[src/rtl/mem_coherence_responder.sv]
// Memory-side responder for a snooping MSI-style coherence bus: tracks per-line
// memory state and owner, answers GETS/GETM/PUTM and absorbs owner write-backs.
module mem_coherence_responder #(
  parameter  int NUM_CACHE      = 8,
  parameter  int XLEN           = 32,
  parameter  int CACHELINE_SIZE = 8,
  parameter  int NUM_LINES      = 4,
  localparam int SW             = $clog2(NUM_CACHE) + 1
) (
  input  logic                      clk,
  input  logic                      rst_n,
  input  logic                      req_valid,
  output logic                      req_ready,
  input  logic [SW-1:0]             req_source,
  input  logic [XLEN-1:0]           req_addr,
  input  logic [1:0]                req_bus_tx,
  input  logic                      wb_valid,
  input  logic                      wb_memory_flag,
  input  logic [SW-1:0]             wb_source,
  input  logic [XLEN-1:0]           wb_addr,
  input  logic [CACHELINE_SIZE-1:0] wb_data,
  output logic                      resp_valid,
  input  logic                      resp_ready,
  output logic [SW-1:0]             resp_destination,
  output logic [XLEN-1:0]           resp_addr,
  output logic [CACHELINE_SIZE-1:0] resp_data,
  output logic [1:0]                resp_mmsg
);

  localparam int IW = $clog2(NUM_LINES);

  localparam logic [1:0] TX_GETS = 2'd0;
  localparam logic [1:0] TX_GETM = 2'd1;
  localparam logic [1:0] TX_PUTM = 2'd2;

  localparam logic [1:0] MSG_EXCLUSIVE = 2'd0;
  localparam logic [1:0] MSG_DATA      = 2'd1;
  localparam logic [1:0] MSG_NODATA    = 2'd2;
  localparam logic [1:0] MSG_NODATAE   = 2'd3;

  typedef enum logic [1:0] {ST_IDLE, ST_RESP, ST_WAIT_WB} fsm_state_t;
  typedef enum logic [2:0] {LS_MI, LS_MS, LS_MEORM, LS_MSD, LS_MID, LS_MEORMD} line_state_t;

  fsm_state_t                state_q, state_d;
  line_state_t               line_state_q [NUM_LINES];
  line_state_t               line_state_d [NUM_LINES];
  logic [SW-1:0]             owner_q      [NUM_LINES];
  logic [SW-1:0]             owner_d      [NUM_LINES];
  logic [CACHELINE_SIZE-1:0] data_q       [NUM_LINES];
  logic [CACHELINE_SIZE-1:0] data_d       [NUM_LINES];

  logic                      resp_valid_q, resp_valid_d;
  logic [SW-1:0]             resp_dest_q, resp_dest_d;
  logic [XLEN-1:0]           resp_addr_q, resp_addr_d;
  logic [CACHELINE_SIZE-1:0] resp_data_q, resp_data_d;
  logic [1:0]                resp_mmsg_q, resp_mmsg_d;
  logic [XLEN-1:0]           wait_addr_q, wait_addr_d;
  logic [SW-1:0]             wait_src_q, wait_src_d;

  logic [IW-1:0] req_idx;
  logic [IW-1:0] wait_idx;
  logic          wb_match;
  logic          any_meormd;

  assign req_idx  = req_addr[IW-1:0];
  assign wait_idx = wait_addr_q[IW-1:0];
  assign wb_match = wb_valid && wb_memory_flag && (wb_source == wait_src_q)
                    && (wb_addr == wait_addr_q);

  // Ready is forced low while reset is asserted, not just after the next edge.
  assign req_ready        = (state_q == ST_IDLE) && rst_n;
  assign resp_valid       = resp_valid_q;
  assign resp_destination = resp_dest_q;
  assign resp_addr        = resp_addr_q;
  assign resp_data        = resp_data_q;
  assign resp_mmsg        = resp_mmsg_q;

  always_comb begin
    state_d      = state_q;
    line_state_d = line_state_q;
    owner_d      = owner_q;
    data_d       = data_q;
    resp_valid_d = resp_valid_q;
    resp_dest_d  = resp_dest_q;
    resp_addr_d  = resp_addr_q;
    resp_data_d  = resp_data_q;
    resp_mmsg_d  = resp_mmsg_q;
    wait_addr_d  = wait_addr_q;
    wait_src_d   = wait_src_q;

    case (state_q)
      ST_IDLE: begin
        if (req_valid) begin
          case (req_bus_tx)
            TX_GETS: begin
              if (line_state_q[req_idx] == LS_MI) begin
                line_state_d[req_idx] = LS_MEORM;
                owner_d[req_idx]      = req_source;
                state_d               = ST_RESP;
                resp_valid_d          = 1'b1;
                resp_dest_d           = req_source;
                resp_addr_d           = req_addr;
                resp_data_d           = data_q[req_idx];
                resp_mmsg_d           = MSG_EXCLUSIVE;
              end else if (line_state_q[req_idx] == LS_MS) begin
                state_d      = ST_RESP;
                resp_valid_d = 1'b1;
                resp_dest_d  = req_source;
                resp_addr_d  = req_addr;
                resp_data_d  = data_q[req_idx];
                resp_mmsg_d  = MSG_DATA;
              end else if (line_state_q[req_idx] == LS_MEORM) begin
                // Owner must flush its copy before memory can serve readers again.
                line_state_d[req_idx] = LS_MSD;
                wait_addr_d           = req_addr;
                wait_src_d            = owner_q[req_idx];
                state_d               = ST_WAIT_WB;
              end
            end
            TX_GETM: begin
              if ((line_state_q[req_idx] == LS_MI) || (line_state_q[req_idx] == LS_MS)) begin
                line_state_d[req_idx] = LS_MEORM;
                owner_d[req_idx]      = req_source;
                state_d               = ST_RESP;
                resp_valid_d          = 1'b1;
                resp_dest_d           = req_source;
                resp_addr_d           = req_addr;
                resp_data_d           = data_q[req_idx];
                resp_mmsg_d           = MSG_DATA;
              end else if (line_state_q[req_idx] == LS_MEORM) begin
                owner_d[req_idx] = req_source;
              end
            end
            TX_PUTM: begin
              if ((line_state_q[req_idx] == LS_MEORM) && (owner_q[req_idx] == req_source)) begin
                line_state_d[req_idx] = LS_MID;
                wait_addr_d           = req_addr;
                wait_src_d            = req_source;
                state_d               = ST_WAIT_WB;
              end else begin
                state_d      = ST_RESP;
                resp_valid_d = 1'b1;
                resp_dest_d  = req_source;
                resp_addr_d  = req_addr;
                resp_data_d  = '0;
                resp_mmsg_d  = MSG_NODATA;
              end
            end
            default: ;
          endcase
        end
      end

      ST_RESP: begin
        if (resp_ready) begin
          resp_valid_d = 1'b0;
          state_d      = ST_IDLE;
        end
      end

      ST_WAIT_WB: begin
        if (wb_match) begin
          data_d[wait_idx] = wb_data;
          if (line_state_q[wait_idx] == LS_MID) begin
            line_state_d[wait_idx] = LS_MI;
            state_d                = ST_RESP;
            resp_valid_d           = 1'b1;
            resp_dest_d            = wait_src_q;
            resp_addr_d            = wait_addr_q;
            resp_data_d            = '0;
            resp_mmsg_d            = MSG_NODATAE;
          end else begin
            if (line_state_q[wait_idx] == LS_MSD) begin
              line_state_d[wait_idx] = LS_MS;
            end
            state_d = ST_IDLE;
          end
        end
      end

      default: state_d = ST_IDLE;
    endcase
  end

  always_comb begin
    any_meormd = 1'b0;
    for (int i = 0; i < NUM_LINES; i++) begin
      if (line_state_q[i] == LS_MEORMD) begin
        any_meormd = 1'b1;
      end
    end
  end

  always_ff @(posedge clk or negedge rst_n) begin
    if (!rst_n) begin
      state_q <= ST_IDLE;
      for (int i = 0; i < NUM_LINES; i++) begin
        line_state_q[i] <= LS_MI;
        owner_q[i]      <= '0;
        data_q[i]       <= '0;
      end
      resp_valid_q <= 1'b0;
      resp_dest_q  <= '0;
      resp_addr_q  <= '0;
      resp_data_q  <= '0;
      resp_mmsg_q  <= MSG_NODATA;
      wait_addr_q  <= '0;
      wait_src_q   <= '0;
    end else begin
      state_q      <= state_d;
      line_state_q <= line_state_d;
      owner_q      <= owner_d;
      data_q       <= data_d;
      resp_valid_q <= resp_valid_d;
      resp_dest_q  <= resp_dest_d;
      resp_addr_q  <= resp_addr_d;
      resp_data_q  <= resp_data_d;
      resp_mmsg_q  <= resp_mmsg_d;
      wait_addr_q  <= wait_addr_d;
      wait_src_q   <= wait_src_d;
    end
  end

  // The reserved owner-delay state has no entry path; seeing it means corruption.
  meormd_never_entered: assert property (@(posedge clk) disable iff (!rst_n) !any_meormd);

endmodule

[config.mk]
export PLATFORM = asap7
export DESIGN_NAME = mem_coherence_responder
export DESIGN_NICKNAME = d
export VERILOG_FILES = /design/src/rtl/mem_coherence_responder.sv
export SDC_FILE = /design/constraint.sdc
export NUM_CORES = 1
export LEC_CHECK = 0
export BUFFER_PORTS_ARGS = -buffer_cell BUFx2_ASAP7_75t_R
export CAP_MARGIN = 0
export CORE_AREA = 0.5 0.5 14.6 18.2
export CORNER = TC
export DETAILED_ROUTE_END_ITERATION = 8
export DIE_AREA = 0 0 15.1 18.7
export PLACE_DENSITY = 0.78
export SLEW_MARGIN = 10
export SYNTH_ARGS = -nofsm -noshare
export SYNTH_HDL_FRONTEND = slang
export SYNTH_SLANG_ARGS = --single-unit
[constraint.sdc]
# times in ps, capacitances in fF
create_clock -name clk -period 380 [get_ports clk]
set_clock_uncertainty 15 [all_clocks]
set_input_delay 76 -clock clk [delete_from_list [all_inputs] [get_ports clk]]
set_output_delay 76 -clock clk [all_outputs]
set_load 5 [all_outputs]
==> impl_metrics.csv, run 1 <==
group,metric,value,unit
outcome,status,"complete, but fails checks",
outcome,failed_checks,"negative setup slack",
global_route,overflow,0,
clocking,cts_tree,"built",
detailed_routing,dr.first_iter.drc_count,164,
critical_path,critPathArrivalTime,476,ps
floorplan,coreArea,246,um^2
placement,dp_cells,1402,
detailed_routing,drt-wirelength-per-cell,2.03,um
synthesis,synth_cell_types,40,
placement,dp_hpwl,2.17,mm
critical_path,critical_path_class,"flop to flop",
final_layout,final_area,171,um^2
sta,fin_crit_sh,112,%
global_route,grt_pass1_vias,9237,
sta,hold_viol_final,0,
run,cap_viol_max_count,0,
global_route,grt_max_degree,55,
floorplan,die_h,18.7,um
critical_path,slowest_stage,"DFFASRHQNx1",
detailed_routing,num_vias,10100,
final_layout,area_growth,33.5,%
placement,port_buffers,135,
sta,max_freq,2350,MHz
clocking,clock_sinks,145,
critical_path,worstSetupStartpointType,"flop",
floorplan,initial_utilization,52.0,%
floorplan,fp-row-count,65,
detailed_routing,ant_nets,0,
power_and_ir_drop,p_per_area,14200,nW/um^2
power_and_ir_drop,cellLeakagePower,0.144,uW
sta,fin_ws,-44.8,ps
critical_path,cp-end-kind,"flop",
placement,finalWeightedCongestion,0.641,
synthesis,synthTopCellsByArea,"DFFASRHQNx1, NAND2x1, OA21x2",
final_layout,drive_gt1_share,46.1,%
clocking,clk_latency,87,ps
detailed_routing,wl,3.05,mm
power_and_ir_drop,ir_drop,4.37,mV
detailed_routing,first_pass_iters,4,
critical_path,path_cells,"XNOR2x2 -> OR4x1 -> OR4x1 -> OR4x1 -> AND2x2 -> AO221x2 -> BUFx6f -> BUFx24 -> NAND2x2 -> OA21x2",
synthesis,synth_area,128,um^2
synthesis,synth.avg_cell_area,0.137,um^2
critical_path,crit_fanout,8,
clocking,cts_buffers,17,
final_layout,layout_common_cells,"BUFx2, DFFASRHQNx1, TIEHIx1",
detailed_routing,routed_via_density,6.75,
final_layout,stdcell_count,1503,
critical_path,crit_top_cell,"OR4x1",
placement,pre_cts_slack,-69.8,ps
final_layout,finalNetCount,1449,
synthesis,synthDominantCellAreaShare,42.9,%
final_layout,antenna_cells,0,
floorplan,dieArea,282,um^2
synthesis,syn_inst,936,
sta,setup_violations,96,
clocking,path_clk_slew,15,ps
synthesis,yosys_warnings,1,
min_path,hp-class,"input pin to flop",
clocking,clockBufferDepth,2,
floorplan,pin_count,136,
sta,period_needed,425,ps
synthesis,netlist.top_cell.by_area,"DFFASRHQNx1",
synthesis,synth_seq_cells,145,
synthesis,ys_seq_area_share,42.9,%
sta,rsz0062_at_grt,"true",
critical_path,crit_required,431,ps
global_route,grt_usage,12.9,%
final_layout,final_common_cell,"BUFx2",
clocking,root_buffer,"BUFx4",
sta,relSlewSlack,35.5,%
sta,drv_slew,0,
sta,setup_tns,-2476,ps
floorplan,die_w,15.1,um
detailed_routing,drc_errors,0,
sta,tightestPinTransition,206,ps
clocking,h-tree-depth,4,
global_route,grt_pass1_wl,4.56,mm
critical_path,slowest_delay,64,ps
placement,place_area,156,um^2
## state kept, by name, indices dropped and copies added, names as in the netlist
| signal | cells |
|---|---|
| line_state_q | 12 |
| wait_addr_q | 32 |
| resp_mmsg | 2 |
| resp_addr | 32 |
| owner_q | 16 |
| data_q | 32 |
| resp_valid | 1 |
| state_q | 2 |
| wait_src_q | 4 |
| resp_data | 8 |
| resp_destination | 4 |
## critical path: cells and delay by family (launching register included)
kind / cells / cell delay [ps]
AO/OA/AOI/OAI: 2 / 63
XOR/XNOR: 1 / 44
buffers and inverters: 2 / 52
AND/OR/NAND/NOR: 5 / 160
flip-flops: 1 / 64
## worst paths after layout
check,slack (ps),startpoint,depth (start not counted),to
min,11,req_source[2],2,owner_q[14]$_DFFE_PN0P_
max reg2reg,-45,wait_addr_q[3]$_DFFE_PN0P_,10,resp_addr[5]$_DFFE_PN0P_
max in group asynchronous,243,rst_n,3,resp_addr[12]$_DFFE_PN0P_
min reg2reg,50,line_state_q[4]$_DFFE_PN0P_,1,line_state_q[4]$_DFFE_PN0P_
min in group asynchronous,31,rst_n,3,data_q[10]$_DFFE_PN0P_
max,-45,wait_addr_q[3]$_DFFE_PN0P_,10,resp_addr[5]$_DFFE_PN0P_
## layout make-up
cell class / count / area, um^2
fill: 1199 / 75.4
timing repair buffer: 321 / 29.2
inverter: 96 / 4.26
multi-input combinational: 635 / 67.3
tap: 130 / 3.79
clock buffer: 22 / 4.10
sequential: 145 / 55.0
tie: 145 / 6.34
clock inverter: 9 / 1.09
## cell usage after synthesis, drive strengths merged
master     count
AND2          27
AND3          13
AND4           4
AND5           2
AO21          77
AO211          1
AO22           6
AO221          5
AO31           1
AO32           2
AOI21          6
AOI211         3
AOI22          4
BUF           59
DFFASRHQN    145
INV           96
MAJ            1
NAND2        157
NAND3          3
NOR2          69
NOR3           2
OA21         128
OA211         35
OA22           3
OA31           1
OA33           1
OAI21         11
OAI22          6
OR2            8
OR3           16
OR4           15
OR5            5
TIEHI          1
XNOR2         20
XOR2           3
## cell families after synthesis
group | share of synthesized area (%)
other | 0.0341
AND/OR/NAND/NOR | 22.6
buffers and inverters | 7.33
XOR/XNOR | 2.94
AO/OA/AOI/OAI | 24.1
adder cells (fa/ha/maj) | 0.102
flip-flops | 42.9
## report_power, final
part           switching [uW]  internal, uW
combinational             592           621
clock                     189           233
sequential                133           652
## metrics by stage
| step | power (uW) | utilization (%) | hold WS, ps |
|---|---|---|---|
| final | 2420 | 69.4 | 10.6 |
| after global placement | 1880 | 63.1 | 48.1 |
| after floorplan | 1610 | - | 34.3 |
| after CTS | 2370 | 67.4 | 0.184 |
| after global routing | 2480 | 69.4 | 5.30 |
| after detailed placement | 1890 | 63.1 | 49.6 |
## layer usage
metal | wire length, um | part of all wire (%) | global-route usage, % | up-vias
M1 | - | - | - | 3820
M2 | 912 | 30 | 26.3 | 5506
M3 | 1690 | 56 | 28.9 | 705
M4 | 334 | 11 | 3.10 | 113
M5 | 107 | 3.5 | 4.24 | 0
M6 | 0 | 0 | 0 | 0
M7 | 0 | 0 | 0 | -
## timing repair
item,in CTS,in global routing
setup buffers,9,9
endpoints found under the setup margin,82,125
gates cloned,4,7
resized for setup,16,59
pin swaps,8,24
endpoints found under the hold margin,79,1
hold buffers,40,1
(Power assumes the default switching activity.)
==> run 2: changes to the inputs <==
Settings changed: SKIP_CTS_REPAIR_TIMING set to 1.
==> run 2 against run 1 <==
The flow still finishes with violations (negative setup slack); cell area fell by 0.76%; wire length fell by 0.49%; final cell count fell by 0.13%; via count rose by 0.20%; clock-buffer cell count did not move; sequential cell count did not move; die area did not move; fmax fell by 0.17%; combinational power barely moved; hold slack improved by 0.41 ps; largest power group unchanged.
==> impl_metrics.csv, run 2 (synthesis gave the netlist of run 1 again) <==
group,metric,value,unit
outcome,status,"complete, but fails checks",
outcome,failed_checks,"negative setup slack",
critical_path,slowest_stage,"DFFASRHQNx1",
clocking,path_clk_slew,16,ps
detailed_routing,num_vias,10200,
floorplan,dieArea,282,um^2
detailed_routing,wl_m3,1.69,mm
final_layout,finalNetCount,1447,
floorplan,pin_count,136,
detailed_routing,routed_via_density,6.77,
global_route,grt_max_degree,55,
sta,relSlewSlack,37.5,%
clocking,clock_sinks,145,
critical_path,critPathArrivalTime,476,ps
floorplan,die_w,15.1,um
clocking,cts_tree,"built",
detailed_routing,first_pass_iters,4,
sta,max_freq,2350,MHz
power_and_ir_drop,p_comb_share,49.8,%
detailed_routing,drc_errors,0,
power_and_ir_drop,power,2410,uW
sta,setup_tns,-2315,ps
detailed_routing,dr.first_iter.drc_count,215,
final_layout,fillCellCount,1199,
global_route,grt_usage,12.3,%
final_layout,layout_common_cells,"BUFx2, DFFASRHQNx1, TIEHIx1",
critical_path,cp-end-kind,"flop",
clocking,root_buffer,"BUFx4",
final_layout,area_growth,32.5,%
sta,tightestPinTransition,200,ps
floorplan,die_h,18.7,um
critical_path,crit_top_cell,"OR4x1",
detailed_routing,wl_m2,916,um
power_and_ir_drop,ir_drop,4.49,mV
sta,fin_ws,-45.5,ps
placement,finalWeightedCongestion,0.641,
critical_path,crit_fanout,8,
critical_path,crit_required,431,ps
sta,drv_slew,0,
floorplan,initial_utilization,52.0,%
placement,dp_hpwl,2.17,mm
global_route,grt_pass1_wl,4.36,mm
global_route,grt_pass1_vias,8895,
clocking,h-tree-depth,4,
sta,hold_viol_final,0,
sta,period_needed,425,ps
detailed_routing,wl_m4,329,um
detailed_routing,drt-wirelength-per-cell,2.02,um
floorplan,fp-row-count,65,
global_route,overflow,0,
detailed_routing,wl,3.03,mm
power_and_ir_drop,p_int,1490,uW
power_and_ir_drop,cellLeakagePower,0.140,uW
placement,port_buffers,135,
detailed_routing,ant_nets,0,
final_layout,drive_gt1_share,46.0,%
sta,setup_violations,86,
critical_path,slowest_delay,64,ps
final_layout,antenna_cells,0,
critical_path,worstSetupStartpointType,"flop",
sta,rsz0062_at_grt,"true",
power_and_ir_drop,p_per_area,14200,nW/um^2
final_layout,final_common_cell,"BUFx2",
min_path,hp-class,"input pin to flop",
power_and_ir_drop,p_clk_share,17.5,%
clocking,cts_buffers,17,
run,cap_viol_max_count,0,
min_path,hold_start,"req_source[2]",
clocking,clk_latency,87,ps
power_and_ir_drop,power.switching,913,uW
floorplan,coreArea,246,um^2
clocking,clockBufferDepth,2,
critical_path,critical_path_class,"flop to flop",
power_and_ir_drop,seq_power_share,32.7,%
sta,fin_crit_sh,112,%
critical_path,timing.rr.start,"wait_addr_q[5]$_DFFE_PN0P_",
critical_path,path_cells,"XNOR2x2 -> OR4x1 -> OR4x1 -> OR4x1 -> AND2x2 -> AO221x2 -> BUFx6f -> BUFx24 -> NAND2x2 -> OA21x2",
power_and_ir_drop,p_sw_share,37.9,%
critical_path,worstSetupStartpoint,"wait_addr_q[5]$_DFFE_PN0P_",
[run 2: cell types whose count changed in the layout (fill, tap and decap cells not counted), sizes merged]
cell,delta
BUF,-3
OAI21,+1
[run 2: area by class of cell]
type / count / area [um^2] / share of cell area (%)
tie: 145 / 6.34 / 3.74
sequential: 145 / 55.0 / 32.4
tap: 130 / 3.79 / 2.23
clock buffer: 22 / 4.10 / 2.41
timing repair buffer: 318 / 27.8 / 16.4
inverter: 96 / 4.26 / 2.51
clock inverter: 9 / 1.09 / 0.644
multi-input combinational: 636 / 67.4 / 39.7
[run 2: worst max-delay path: cells and delay by family (launching register included)]
family,cells,cell delay (ps)
xor+xnor,1,43
simple gates,5,161
compound gates,2,63
flops,1,64
buf+inv,2,52
[run 2: power groups by stage]
| stage | Clock (uW) | Sequential, uW | Combinational [uW] |
|---|---|---|---|
| global placement | 0 | 792 | 1090 |
| detailed placement | 0 | 792 | 1100 |
| CTS | 422 | 783 | 1100 |
| global route | 437 | 795 | 1240 |
| floorplan | 0 | 798 | 813 |
| finish | 421 | 787 | 1200 |
[run 2: final timing paths]
check | slack, ps | cells past startpoint | end
min in group asynchronous | 31 | 3 | data_q[10]$_DFFE_PN0P_
min | 11 | 2 | owner_q[14]$_DFFE_PN0P_
max reg2reg | -45 | 10 | resp_addr[8]$_DFFE_PN0P_
min reg2reg | 50 | 1 | line_state_q[4]$_DFFE_PN0P_
max in group asynchronous | 242 | 3 | resp_mmsg[1]$_DFFE_PN1P_
max | -45 | 10 | resp_addr[8]$_DFFE_PN0P_
[run 2: per-stage QoR]
step | instance area (um^2) | cells | utilization, % | worst slack (ps) | hold slack, ps
finish | 170 | 1501 | 68.9 | -45.5 | 11.0
global route | 170 | 1501 | 68.9 | -48.4 | 6.46
CTS | 161 | 1433 | 65.2 | -49.6 | -20.5
detailed placement | 156 | 1402 | 63.1 | -69.8 | 49.6
global placement | 156 | 1402 | 63.1 | -65.6 | 48.1
floorplan | 137 | 1080 | - | -32.7 | 34.3
[run 2: routing by layer]
layer  track usage [%]  vias to the layer above  part of all wire [%]
M1                   -                     3818                     -
M2                25.8                     5502                    30
M3                27.4                      741                    56
M4                2.68                      103                    11
M5                3.98                        0                   3.2
M6                   0                        0                     0
M7                   0                        -                     0
